$ cat config.mk
export PLATFORM = ihp-sg13g2
export DESIGN_NAME = sample_delay_mc_flat
export DESIGN_NICKNAME = d
export VERILOG_FILES = /design/src/rtl/sample_delay_mc_pkg.sv /design/src/rtl/sample_delay_mc_if.sv /design/src/rtl/sample_delay_mc_bus_wait_timer.sv /design/src/rtl/sample_delay_mc.sv /design/src/flat_wrapper.sv
export SDC_FILE = /design/constraint.sdc
export NUM_CORES = 1
export LEC_CHECK = 0
export ABC_AREA = 1
export BUFFER_PORTS_ARGS = -buffer_cell sg13g2_buf_4
export CAP_MARGIN = 20
export CORE_MARGIN = 24
export CORE_UTILIZATION = 56
export DETAILED_ROUTE_END_ITERATION = 7
export GPL_TIMING_DRIVEN = 0
export PLACE_DENSITY = 0.81
export SLEW_MARGIN = 10
export SYNTH_ARGS = -nofsm -noshare
export SYNTH_HDL_FRONTEND = slang
export SYNTH_HIERARCHICAL = 1
export SYNTH_SLANG_ARGS = --single-unit
$ cat constraint.sdc
create_clock -name clk50 -period 2.1 [get_ports clk50]
set_input_delay 0.525 -clock clk50 [delete_from_list [all_inputs] [get_ports clk50]]
set_output_delay 0.525 -clock clk50 [all_outputs]
set_load 0.05 [all_outputs]
$ cat src/rtl/sample_delay_mc_pkg.sv
// sample_delay_pkg: shared state encoding, defaults and SDRAM address packing
package sample_delay_pkg;
  typedef enum logic [2:0] {
    IDLE   = 3'd0,
    WR     = 3'd1,
    WAIT_W = 3'd2,
    RD     = 3'd3,
    WAIT_R = 3'd4,
    OUT    = 3'd5
  } state_t;
  localparam int DEFAULT_DEPTH   = 32768;
  localparam int DEFAULT_TIMEOUT = 255;
  function automatic logic [63:0] addr_pack(input logic [31:0] ch, input logic [31:0] ptr, input int ptr_w);
    return (64'(ch) << ptr_w) | 64'(ptr);
  endfunction
endpackage

$ cat src/rtl/sample_delay_mc_if.sv
// sample_delay_if: sample stream in/out, delay control and SDRAM port bundle
interface sample_delay_if #(
  parameter int DATA_W = 16,
  parameter int CH_W   = 1,
  parameter int PTR_W  = 15,
  parameter int ADDR_W = 25
);
  logic [DATA_W-1:0] idata;
  logic [CH_W-1:0]   ichannel;
  logic              ivalid;
  logic              iready;
  logic [DATA_W-1:0] odata;
  logic [CH_W-1:0]   ochannel;
  logic              ovalid;
  logic              oready;
  logic [PTR_W-1:0]  delay;
  logic              bypass;
  logic              write;
  logic [ADDR_W-1:0] waddr;
  logic [DATA_W-1:0] wdata;
  logic              read;
  logic [ADDR_W-1:0] raddr;
  logic [DATA_W-1:0] rdata;
  logic              busy;
  logic              read_ready;
  logic              err;
  logic [2:0]        state;
  modport slave (
    input  idata, ichannel, ivalid, oready, delay, bypass, rdata, busy, read_ready,
    output iready, odata, ochannel, ovalid, write, waddr, wdata, read, raddr, err, state
  );
  modport master (
    output idata, ichannel, ivalid, oready, delay, bypass, rdata, busy, read_ready,
    input  iready, odata, ochannel, ovalid, write, waddr, wdata, read, raddr, err, state
  );
endinterface

$ cat src/rtl/sample_delay_mc_bus_wait_timer.sv
// bus_wait_timer: tracks busy high-then-low completion and a bounded wait counter
module bus_wait_timer #(
  parameter int TIMEOUT = 255
) (
  input  logic clk50,
  input  logic rst_n,
  input  logic clr,
  input  logic en,
  input  logic busy,
  output logic done,
  output logic tout
);
  localparam int CW = $clog2(TIMEOUT + 1);
  logic [CW-1:0] cnt;
  logic          seen;
  assign done = en && seen && !busy;
  assign tout = en && cnt == CW'(TIMEOUT);
  // remember that busy went high and count wait cycles, saturating at the limit
  always_ff @(posedge clk50 or negedge rst_n) begin
    if (!rst_n) begin
      cnt  <= '0;
      seen <= 1'b0;
    end else if (clr) begin
      cnt  <= '0;
      seen <= 1'b0;
    end else if (en) begin
      seen <= seen | busy;
      if (!tout) cnt <= cnt + CW'(1);
    end
  end
endmodule

$ cat src/rtl/sample_delay_mc.sv
// sample_delay_mc: per-channel SDRAM ring delay with bypass and bus timeout
module sample_delay_mc
  import sample_delay_pkg::*;
#(
  parameter int DATA_W  = 16,
  parameter int NUM_CH  = 2,
  parameter int CH_W    = 1,
  parameter int DEPTH   = DEFAULT_DEPTH,
  parameter int PTR_W   = 15,
  parameter int ADDR_W  = 25,
  parameter int TIMEOUT = DEFAULT_TIMEOUT
) (
  input logic          clk50,
  input logic          rst_n,
  sample_delay_if.slave bus
);
  state_t            state, state_n;
  logic [CH_W-1:0]   ch;
  logic [DATA_W-1:0] rbuf, rval;
  logic              got;
  logic [PTR_W-1:0]  wptr, fill, delay_lat, rptr;
  logic              done, tout, wait_en, clr, fire_in, fire_out, bad_ch, eof;
  assign fire_in   = bus.ivalid && bus.iready;
  assign fire_out  = bus.ovalid && bus.oready;
  assign bad_ch    = 32'(bus.ichannel) >= 32'(NUM_CH);
  assign eof       = 32'(ch) == 32'(NUM_CH - 1);
  assign rptr      = wptr - delay_lat;
  assign wait_en   = state == WAIT_W || state == WAIT_R;
  assign clr       = state == WR || state == RD;
  assign rval      = got ? rbuf : (bus.read_ready ? bus.rdata : '0);
  assign bus.write  = state == WR;
  assign bus.read   = state == RD;
  assign bus.ovalid = state == OUT;
  assign bus.state  = state;
  bus_wait_timer #(.TIMEOUT(TIMEOUT)) u_timer (
    .clk50(clk50),
    .rst_n(rst_n),
    .clr  (clr),
    .en   (wait_en),
    .busy (bus.busy),
    .done (done),
    .tout (tout)
  );
  // state register
  always_ff @(posedge clk50 or negedge rst_n) begin
    if (!rst_n) state <= IDLE;
    else state <= state_n;
  end
  // next-state: one SDRAM write then one read per accepted sample, unless bypassed
  always_comb begin
    state_n = state;
    case (state)
      IDLE:    state_n = (fire_in && !bad_ch) ? (bus.bypass ? OUT : WR) : IDLE;
      WR:      state_n = WAIT_W;
      WAIT_W:  state_n = (done || tout) ? RD : WAIT_W;
      RD:      state_n = WAIT_R;
      WAIT_R:  state_n = (done || tout) ? OUT : WAIT_R;
      OUT:     state_n = fire_out ? IDLE : OUT;
      default: state_n = IDLE;
    endcase
  end
  // datapath: capture, address generation, read-back latch and frame-end ring update
  always_ff @(posedge clk50 or negedge rst_n) begin
    if (!rst_n) begin
      bus.iready   <= 1'b0;
      bus.odata    <= '0;
      bus.ochannel <= '0;
      bus.waddr    <= '0;
      bus.wdata    <= '0;
      bus.raddr    <= '0;
      bus.err      <= 1'b0;
      ch           <= '0;
      rbuf         <= '0;
      got          <= 1'b0;
      wptr         <= '0;
      fill         <= '0;
      delay_lat    <= '0;
    end else begin
      bus.iready <= state_n == IDLE;
      if (state == IDLE && fire_in) begin
        ch           <= bus.ichannel;
        bus.odata    <= bus.idata;
        bus.ochannel <= bus.ichannel;
        bus.waddr    <= ADDR_W'(addr_pack(32'(bus.ichannel), 32'(wptr), PTR_W));
        bus.wdata    <= bus.idata;
      end
      if (state == WR) begin
        bus.raddr <= ADDR_W'(addr_pack(32'(ch), 32'(rptr), PTR_W));
        got       <= 1'b0;
      end
      if (state == WAIT_R && bus.read_ready && !got) begin
        rbuf <= bus.rdata;
        got  <= 1'b1;
      end
      if (state == WAIT_R && (done || tout)) bus.odata <= (done && fill >= delay_lat) ? rval : '0;
      if (wait_en && tout && !done) bus.err <= 1'b1;
      if (fire_out && eof) begin
        wptr      <= wptr + PTR_W'(1);
        delay_lat <= bus.delay;
        if (32'(fill) != 32'(DEPTH - 1)) fill <= fill + PTR_W'(1);
      end
    end
  end
endmodule

$ cat src/flat_wrapper.sv
// flat-port wrapper written by rule: the top's interface ports become plain ports
module sample_delay_mc_flat import sample_delay_pkg::*;
#(
  parameter int DATA_W  = 16,
  parameter int NUM_CH  = 2,
  parameter int CH_W    = 1,
  parameter int DEPTH   = DEFAULT_DEPTH,
  parameter int PTR_W   = 15,
  parameter int ADDR_W  = 25,
  parameter int TIMEOUT = DEFAULT_TIMEOUT
)
  (clk50, rst_n, bus_idata, bus_ichannel, bus_ivalid, bus_oready, bus_delay, bus_bypass, bus_rdata, bus_busy, bus_read_ready, bus_iready, bus_odata, bus_ochannel, bus_ovalid, bus_write, bus_waddr, bus_wdata, bus_read, bus_raddr, bus_err, bus_state);
  sample_delay_if #(.DATA_W(DATA_W), .CH_W(CH_W), .PTR_W(PTR_W), .ADDR_W(ADDR_W)) bus_i ();
  input logic clk50;
  input logic rst_n;
  input wire logic [$bits(bus_i.idata)-1:0] bus_idata;
  input wire logic [$bits(bus_i.ichannel)-1:0] bus_ichannel;
  input wire logic [$bits(bus_i.ivalid)-1:0] bus_ivalid;
  input wire logic [$bits(bus_i.oready)-1:0] bus_oready;
  input wire logic [$bits(bus_i.delay)-1:0] bus_delay;
  input wire logic [$bits(bus_i.bypass)-1:0] bus_bypass;
  input wire logic [$bits(bus_i.rdata)-1:0] bus_rdata;
  input wire logic [$bits(bus_i.busy)-1:0] bus_busy;
  input wire logic [$bits(bus_i.read_ready)-1:0] bus_read_ready;
  output wire logic [$bits(bus_i.iready)-1:0] bus_iready;
  output wire logic [$bits(bus_i.odata)-1:0] bus_odata;
  output wire logic [$bits(bus_i.ochannel)-1:0] bus_ochannel;
  output wire logic [$bits(bus_i.ovalid)-1:0] bus_ovalid;
  output wire logic [$bits(bus_i.write)-1:0] bus_write;
  output wire logic [$bits(bus_i.waddr)-1:0] bus_waddr;
  output wire logic [$bits(bus_i.wdata)-1:0] bus_wdata;
  output wire logic [$bits(bus_i.read)-1:0] bus_read;
  output wire logic [$bits(bus_i.raddr)-1:0] bus_raddr;
  output wire logic [$bits(bus_i.err)-1:0] bus_err;
  output wire logic [$bits(bus_i.state)-1:0] bus_state;
  assign bus_i.idata = bus_idata;
  assign bus_i.ichannel = bus_ichannel;
  assign bus_i.ivalid = bus_ivalid;
  assign bus_i.oready = bus_oready;
  assign bus_i.delay = bus_delay;
  assign bus_i.bypass = bus_bypass;
  assign bus_i.rdata = bus_rdata;
  assign bus_i.busy = bus_busy;
  assign bus_i.read_ready = bus_read_ready;
  assign bus_iready = bus_i.iready;
  assign bus_odata = bus_i.odata;
  assign bus_ochannel = bus_i.ochannel;
  assign bus_ovalid = bus_i.ovalid;
  assign bus_write = bus_i.write;
  assign bus_waddr = bus_i.waddr;
  assign bus_wdata = bus_i.wdata;
  assign bus_read = bus_i.read;
  assign bus_raddr = bus_i.raddr;
  assign bus_err = bus_i.err;
  assign bus_state = bus_i.state;
  sample_delay_mc #(.DATA_W(DATA_W), .NUM_CH(NUM_CH), .CH_W(CH_W), .DEPTH(DEPTH), .PTR_W(PTR_W), .ADDR_W(ADDR_W), .TIMEOUT(TIMEOUT)) u_core (.clk50(clk50), .rst_n(rst_n), .bus(bus_i));
endmodule
==> flow_summary.yaml, run 1 <==
final_layout:
  final_cell_mix: "dfrbpq_1 (137), buf_4 (129), nand2_1 (119), buf_1 (109), inv_1 (99)"
  mostFrequentLayoutCell: "dfrbpq_1"
  stdcell_count: 1031
  nNetsFinal: 1076
  diodes: 0
  drive_gt1_share_pct: 23.1
  syn_to_final_growth_pct: 33.5
  fillers: 820
run_status:
  status: "finished with violations"
  violations: "fanout limit"
sta:
  tightest_slew_ns: 0.281
  finalSetupViolations: 0
  finalHoldViolations: 0
  clock_skew_ns: 0.00922
  setup_ws_ns: 0.121
  whs_ns: 0.284
  rsz0062_at_grt: "yes"
  max_freq_mhz: 505
  drv_fanout: 1
  max_slew_margin_pct: 88.8
  period_share_pct: 94.2
  slew_violations: 0
  fin_crit_ns: 1.98
  final.setup.tns_ns: 0
place:
  port_buffers: 127
  place_hpwl_mm: 22.7
  dp_cells: 946
  gp_congestion: 0.601
  pre_cts_slack_ns: -0.289
power:
  power.ir.vdd_worst_uv: 8720
  comb_power_share_pct: 31.4
  p_int_uw: 8700
  p_clk_share_pct: 25.7
  power_frac_seq_pct: 42.9
  pwr_density_cell_mw_per_mm2: 763
  switching_power_uw: 3900
  power_uw: 12600
  switching_share_pct: 31.0
  p_leak_uw: 0.450
floorplanning:
  taps: 0
  start_util_pct: 58.1
  fp.dieH_um: 197
  io_pins: 146
  fp-row-count: 38
  core_mm2: 0.0213
  die_w_um: 197
  fp.dieArea_mm2: 0.0387
logic_synthesis:
  synth_top_area_share_pct: 55.4
  yosysSeqAreaShare_pct: 55.4
  yosys_warnings: 5
  ys_types: 28
  yosys.area.top_type: "dfrbpq_1"
  avgSynthCellArea_um2: 16.4
  ys_ff_latch: 140
  syn_area_mm2: 0.0124
  ys_top_cells_by_area: "dfrbpq_1 (55%), nand2_1 (7.0%), xnor2_1 (4.6%), o21ai_1 (4.3%), inv_1 (3.8%)"
  netlist_instances: 755
  synthFlopType: "dfrbpq_1"
critical_path:
  crit_path_frequent_cell: "nor2_2"
  worstSetupStartpoint: "u_core/bus.state[0]"
  slowest_stage: "dfrbpq_2"
  cp_data_arrival_time_ns: 2.22
  r2r-start: "u_core/bus.state[0]"
  setup.worst_path.start_class: "flop"
  crit_required_ns: 2.34
  ff2ff_path_depth: 19
  max_stage_delay_ns: 0.21
  critical_path_class: "reg2reg"
  cp_cell_sequence: "inv_4 > nor3_2 > inv_2 > nor2_2 > buf_8 > buf_16 > nand3_1 > buf_4 > nor2_2 > inv_2 > nor2_2 > inv_2 > nor2_2 > inv_2 > nor3_2 > nand2_2 > nor2_2 > nand4_1 > xnor2_1"
  crit_path_end_kind: "flop"
  cp-endpoint: "u_core/wptr[14]"
  cp_max_fo: 6
  r2r-end: "u_core/wptr[14]"
  rrSetupSlack_ns: 0.12
route:
  wl_per_cell_um: 28.8
  dr.first_iter.drc_count: 414
  via_per_inst: 6.10
  metal3_wirelength_mm: 13.4
  totalWireLength_mm: 29.7
  num_vias: 6293
  firstDrtPassIters: 5
  postRouteAntennaNets: 0
  metal4_wirelength_mm: 1.30
  route.detailed.drc: 0
  wl_metal2_mm: 15.0
flow_run:
  maxCapViolCount: 0
global_routing:
  grt_max_degree: 17
  grt_pass1_vias: 6250
  antenna_found_initial: 0
  grt_first_pass_wirelength_mm: 45.1
  globalRouteOverflowTotal: 0
  track_usage_pct: 10.2
clocking:
  cts.clk_slew.worst_paths_ns: 0.02
  cts_tree: "built"
  cts_max_path_buffers: 3
  cts_buffers: 49
  cts_sinks: 140
  clk_latency_ns: 0.37
  cts-root-buf: "buf_8"
  cts_hold_buf: 0
  htreeDepth: 5
hold_path:
  worstHoldStart: "u_core/bus.err"
  hp-class: "reg2reg"
## worst min-delay path by stage
stage                                     end  slack [ns]  cells past startpoint
after global routing      u_core/delay_lat[0]        0.31                      3
after global placement         u_core/bus.err        0.28                      1
after detailed placement       u_core/bus.err        0.28                      1
after CTS                      u_core/bus.err        0.29                      1
final                          u_core/bus.err        0.28                      1
after floorplan                u_core/wptr[4]        0.27                      1
## kinds of logic after synthesis
group / count (synthesis) / synth area share [%]
AND/OR/NAND/NOR: 284 / 19.8
other: 1 / 0.0586
flip-flops: 140 / 55.4
multiplexers: 17 / 2.49
buffers and inverters: 143 / 7.37
AO/OA/AOI/OAI: 128 / 9.93
XOR/XNOR: 42 / 4.93
## cell usage after synthesis, types with 5 or more instances
master    instances
dfrbpq_1        140
a21oi_1          33
nand2_1         120
nand2_2          21
inv_1            87
nand3_1          40
a22oi_1          35
nor3_1           12
nand2b_1          8
nor2_2            9
nor3_2            5
mux2_1           17
o21ai_1          59
nand4_1           7
nor2b_1           5
buf_1            45
nor2_1           39
nand3b_1         16
xnor2_1          39
inv_2             5
## power groups by stage
stage / logic [uW] / registers, uW / clock network (uW)
floorplan: 1610 / 6200 / 0
global placement: 3690 / 5360 / 0
detailed placement: 3860 / 5410 / 0
CTS: 3930 / 5400 / 3260
global route: 4270 / 5470 / 3400
finish: 3960 / 5400 / 3240
## routing by layer
metal	track usage [%]	share of wire [%]	up-vias
Metal4	0.273	4.4	3
Metal5	0	0.10	-
Metal1	-	-	3104
Metal2	25.5	51	2971
Metal3	16.0	45	215
## per-stage QoR
| stage | util [%] | instance area [um^2] |
|---|---|---|
| after floorplan | - | 12500 |
| after global placement | 67.3 | 14300 |
| after detailed placement | 68.9 | 14700 |
| after CTS | 76.6 | 16300 |
| after global routing | 77.6 | 16500 |
| final | 77.6 | 16500 |
## timing repair
action                     CTS  global route
setup buffers                4            20
gates resized for setup      9            11
pin swaps                    4             9
setup endpoints to repair   11            13
## critical path: cells and delay by family (launching register included)
kind,cells,cell delay (ns)
AND/OR/NAND/NOR,10,1.02
buffers and inverters,8,0.49
XOR/XNOR,1,0.14
flip-flops,1,0.21
## layout make-up
type | instances | area, um^2 | share of cell area [%]
sequential | 140 | 6860 | 41.5
tie | 18 | 131 | 0.790
clock inverter | 12 | 65.3 | 0.395
inverter | 96 | 557 | 3.37
timing repair buffer | 198 | 2420 | 14.6
clock buffer | 49 | 1500 | 9.10
multi-input combinational | 471 | 4630 | 28.0
buffer | 47 | 361 | 2.18
## flip-flops by register name, indices dropped and copies added, names as in the netlist
signal,flops
u_core/wptr,15
u_core/u_timer/seen,1
u_core/delay_lat,15
u_core/bus.state,3
u_core/bus.wdata,16
u_core/bus.err,1
u_core/bus.odata,16
u_core/ch,1
u_core/got,1
u_core/bus.waddr,15
u_core/bus.raddr,16
u_core/bus.iready,1
u_core/u_timer/cnt,8
u_core/fill,15
u_core/rbuf,16
Power figures use the tool's default switching activity.
==> inputs of run 2 (changes only) <==
--- a/config.mk
+++ b/config.mk
@@ -8,11 +8,13 @@
 export ABC_AREA = 1
 export BUFFER_PORTS_ARGS = -buffer_cell sg13g2_buf_4
 export CAP_MARGIN = 20
-export CORE_MARGIN = 24
-export CORE_UTILIZATION = 56
+export CELL_PAD_IN_SITES_DETAIL_PLACEMENT = 1
+export CELL_PAD_IN_SITES_GLOBAL_PLACEMENT = 1
+export CORE_MARGIN = 22
+export CORE_UTILIZATION = 44
 export DETAILED_ROUTE_END_ITERATION = 7
 export GPL_TIMING_DRIVEN = 0
-export PLACE_DENSITY = 0.81
+export PLACE_DENSITY = 0.8
 export SLEW_MARGIN = 10
 export SYNTH_ARGS = -nofsm -noshare
 export SYNTH_HDL_FRONTEND = slang
==> flow_summary.yaml, run 2 (same netlist as run 1, synthesis figures left out) <==
sta:
  period_share_pct: 92.8
  tightest_slew_ns: 0.266
  clock_skew_ns: 0.0116
  setup_ws_ns: 0.151
  max_freq_mhz: 513
  fin_crit_ns: 1.95
  drv_fanout: 1
  finalHoldViolations: 0
  finalSetupViolations: 0
  slew_violations: 0
  max_slew_margin_pct: 89.4
final_layout:
  register_area_mm2: 0.00687
  nNetsFinal: 1075
  final_cell_mix: "dfrbpq_1 (135), buf_4 (129), nand2_1 (117), buf_1 (107), inv_1 (98)"
  multiInputGateArea_mm2: 0.00464
  syn_to_final_growth_pct: 33.4
  drive_gt1_share_pct: 23.7
  fillers: 1803
  mostFrequentLayoutCell: "dfrbpq_1"
  post-route-util_pct: 59.3
  diodes: 0
route:
  dr.first_iter.drc_count: 268
  postRouteAntennaNets: 0
  firstDrtPassIters: 4
  metal4_wirelength_um: 259
  wl_metal2_mm: 16.6
  metal3_wirelength_mm: 14.6
  totalWireLength_mm: 31.4
  wl_per_cell_um: 30.5
  route.detailed.drc: 0
  via_per_inst: 5.80
  num_vias: 5972
critical_path:
  r2r-start: "u_core/bus.state[0]"
  cp_max_fo: 8
  crit_path_end_kind: "flop"
  crit_required_ns: 2.34
  cp_data_arrival_time_ns: 2.19
  setup.worst_path.start_class: "flop"
  critical_path_class: "reg2reg"
  rrSetupSlack_ns: 0.15
  ff2ff_path_depth: 18
  r2r-end: "u_core/wptr[14]"
floorplanning:
  io_pins: 146
  fp.dieArea_mm2: 0.0448
  fp-row-count: 44
  core_mm2: 0.0279
  fp.dieH_um: 212
  taps: 0
  start_util_pct: 44.4
  die_w_um: 212
run_status:
  violations: "fanout limit"
  status: "finished with violations"
clocking:
  htreeDepth: 5
  clk_latency_ns: 0.37
  cts.clk_slew.worst_paths_ns: 0.03
  cts_tree: "built"
  cts_hold_buf: 0
  cts-root-buf: "buf_8"
  cts_sinks: 140
  cts_buffers: 49
  cts_max_path_buffers: 3
global_routing:
  antenna_found_initial: 0
  grt_pass1_vias: 6468
  grt_first_pass_wirelength_mm: 47.2
  track_usage_pct: 9.41
  grt_max_degree: 17
  globalRouteOverflowTotal: 0
power:
  power.ir.vdd_worst_uv: 8960
  pwr_density_cell_mw_per_mm2: 769
  power_uw: 12700
  p_leak_uw: 0.736
hold_path:
  hold_end: "u_core/bus.err"
  hp-class: "reg2reg"
  worstHoldStart: "u_core/bus.err"
  min_delay_path_depth: 1
place:
  place_hpwl_mm: 24.0
  port_buffers: 127
  gp_congestion: 0.607
  pre_cts_slack_ns: -0.296
flow_run:
  maxCapViolCount: 0
run 2: cell types whose count changed in the layout (fill, tap and decap cells not counted), sizes merged:
cell,before,now
buf,294,293
run 2: worst max path at each step:
stage                              from              end
finish              u_core/bus.state[0]  u_core/wptr[14]
global route        u_core/bus.state[0]  u_core/wptr[14]
detailed placement           bus_oready  u_core/wptr[14]
CTS                 u_core/bus.state[0]        bus_write
global placement    u_core/bus.state[0]        bus_write
floorplan           u_core/bus.state[2]  u_core/wptr[14]
run 2: stage by stage:
| step | hold slack (ns) | TNS [ns] | instances | instance area [um^2] |
|---|---|---|---|---|
| finish | 0.286 | 0 | 1030 | 16500 |
| floorplan | 0.271 | 0 | 772 | 12500 |
| CTS | 0.286 | -0.0305 | 1009 | 16300 |
| global placement | 0.276 | -0.249 | 899 | 14300 |
| global route | 0.279 | -0.0790 | 1030 | 16500 |
| detailed placement | 0.278 | -2.21 | 945 | 14700 |
run 2: report_power, final:
group / total, uW / internal [uW] / switching, uW
sequential: 5400 / 4950 / 451
combinational: 4020 / 1520 / 2500
clock: 3270 / 2270 / 993
run 2: routing by layer:
layer / GRT usage [%] / part of all wire [%] / vias up
Metal5: 0 / 0 / -
Metal4: 0 / 0.82 / 0
Metal3: 15.5 / 46 / 49
Metal2: 23.0 / 53 / 2817
Metal1: - / - / 3106
run 2: area by class of cell:
type	count	area share [%]
multi-input cells	471	28.1
inverters	96	3.38
tie cells	18	0.791
flip-flops and latches	140	41.6
repair buffers	197	14.5
clock inverters	12	0.396
plain buffers	47	2.20
clock buffers	49	9.11
run 2: repair_timing:
action | in CTS | in global routing
pin swaps | 3 | 15
setup endpoints to repair | 13 | 16
resized for setup | 11 | 16
setup buffers | 3 | 21
run 2: worst max-delay path, stage by stage (launching register included):
cell and delay, ns:
dfrbpq_2 0.21, inv_4 0.04, nor3_2 0.13, inv_2 0.06
nor2_2 0.07, buf_8 0.08, buf_8 0.08, nand3_1 0.13
nor2_2 0.12, inv_2 0.04, nor2_2 0.07, inv_2 0.04
nor2_2 0.07, inv_2 0.04, nor3_2 0.14, nand2_2 0.09
nor2_2 0.10, nand4_1 0.18, xnor2_1 0.13
==> inputs of run 3 (changes only) <==
--- a/config.mk
+++ b/config.mk
@@ -15,6 +15,7 @@
 export DETAILED_ROUTE_END_ITERATION = 7
 export GPL_TIMING_DRIVEN = 0
 export PLACE_DENSITY = 0.8
+export RECOVER_POWER = 25
 export SLEW_MARGIN = 10
 export SYNTH_ARGS = -nofsm -noshare
 export SYNTH_HDL_FRONTEND = slang
==> flow_summary.yaml, run 3 (same netlist as run 1, synthesis figures left out) <==
run_status:
  status: "finished with violations"
  violations: "fanout limit"
route:
  dr.first_iter.drc_count: 268
  totalWireLength_mm: 31.4
  num_vias: 5971
  postRouteAntennaNets: 0
  via_per_inst: 5.80
  wl_per_cell_um: 30.5
  route.detailed.drc: 0
  firstDrtPassIters: 4
place:
  port_buffers: 127
  gp_congestion: 0.607
  dp_cells: 945
  place_hpwl_mm: 24.0
  pre_cts_slack_ns: -0.296
  placed_cell_area_mm2: 0.0147
final_layout:
  mostFrequentLayoutCell: "dfrbpq_1"
  multiInputGateArea_mm2: 0.00463
  post-route-util_pct: 59.2
  stdcell_count: 1030
  register_area_mm2: 0.00687
  fin_area_mm2: 0.0165
  drive_gt1_share_pct: 23.5
  fillers: 1805
  diodes: 0
  syn_to_final_growth_pct: 33.3
  nNetsFinal: 1075
  final_cell_mix: "dfrbpq_1 (135), buf_4 (128), nand2_1 (118), buf_1 (108), inv_1 (98)"
floorplanning:
  core_mm2: 0.0279
  fp.dieH_um: 212
  start_util_pct: 44.4
  fp.dieArea_mm2: 0.0448
  die_w_um: 212
  io_pins: 146
  taps: 0
  fp-row-count: 44
sta:
  max_slew_margin_pct: 89.4
  fin_crit_ns: 1.98
  slew_violations: 0
  finalHoldViolations: 0
  finalSetupViolations: 0
  tightest_slew_ns: 0.266
  drv_fanout: 1
  setup_ws_ns: 0.123
  period_share_pct: 94.1
  max_freq_mhz: 506
  clock_skew_ns: 0.0116
global_routing:
  grt_max_degree: 17
  track_usage_pct: 9.41
  globalRouteOverflowTotal: 0
  antenna_found_initial: 0
  grt_first_pass_wirelength_mm: 47.2
  grt_pass1_vias: 6468
critical_path:
  cp_max_fo: 8
  slowest_stage: "dfrbpq_2"
  critical_path_class: "reg2out"
  crit_required_ns: 1.57
  crit_path_frequent_cell: "buf_2"
  cp_cell_sequence: "inv_4 > nor2_2 > nand2_1 > inv_1 > buf_2 > buf_2 > buf_2 > buf_4"
  setup.worst_path.start_class: "flop"
  max_stage_delay_ns: 0.21
  cp_data_arrival_time_ns: 1.45
  crit_path_end_kind: "output port"
power:
  pwr_density_cell_mw_per_mm2: 769
  power.ir.vdd_worst_uv: 8960
  p_leak_uw: 0.736
hold_path:
  hp-class: "reg2reg"
clocking:
  clk_latency_ns: 0.37
  cts_hold_buf: 0
  cts.clk_slew.worst_paths_ns: 0.03
  cts_buffers: 49
  cts_sinks: 140
  cts_max_path_buffers: 3
  htreeDepth: 5
  cts-root-buf: "buf_8"
  cts_tree: "built"
flow_run:
  maxCapViolCount: 0
## run 3: changes by cell type in the layout (fill, tap and decap cells not counted)
cell,previous run,this run
nand2_2,24,23
buf_4,129,128
buf_1,107,108
nand2_1,117,118
## run 3: where the power goes
| part | switching (uW) | internal, uW |
|---|---|---|
| combinational | 2500 | 1520 |
| clock | 992 | 2270 |
| sequential | 451 | 4950 |
## run 3: area by class of cell
cell class	instances	area share, %
repair buffers	197	14.4
inverters	96	3.39
tie cells	18	0.792
flip-flops and latches	140	41.6
clock inverters	12	0.396
multi-input cells	471	28.1
clock buffers	49	9.11
plain buffers	47	2.20
## run 3: layer usage
layer / vias to the layer above / wire length (um) / GRT usage [%]
Metal2: 2816 / 16600 / 23.0
Metal3: 49 / 14600 / 15.5
Metal5: - / 0 / 0
Metal4: 0 / 259 / 0
Metal1: 3106 / - / -
## run 3: metrics by stage
stage | power [uW] | TNS [ns] | hold slack, ns
floorplan | 7810 | 0 | 0.271
global placement | 9110 | -0.249 | 0.276
detailed placement | 9290 | -2.21 | 0.278
CTS | 12600 | -0.0305 | 0.286
global route | 13300 | -0.0864 | 0.279
finish | 12700 | 0 | 0.285
## run 3: timing repair
action / CTS / global route
setup buffers: 3 / 21
setup endpoints to repair: 13 / 16
cloned: 0 / 0
pin swaps: 3 / 15
gates resized for setup: 11 / 16
## run 3: final timing paths
path / startpoint / to / slack [ns] / cells past startpoint
max: u_core/bus.state[0] / bus_write / 0.12 / 8
min: u_core/bus.err / u_core/bus.err / 0.29 / 1
max reg2reg: u_core/bus.state[0] / u_core/wptr[14] / 0.15 / 18
min reg2reg: u_core/bus.err / u_core/bus.err / 0.29 / 1
max in group asynchronous: rst_n / u_core/bus.raddr[1] / 0.85 / 4
min in group asynchronous: rst_n / u_core/u_timer/seen / 0.67 / 2
## run 3: worst max-delay path, delay by kind of cell (launching register included)
family	cells	cell delay, ns
buffers and inverters	6	0.68
AND/OR/NAND/NOR	2	0.19
flip-flops	1	0.21
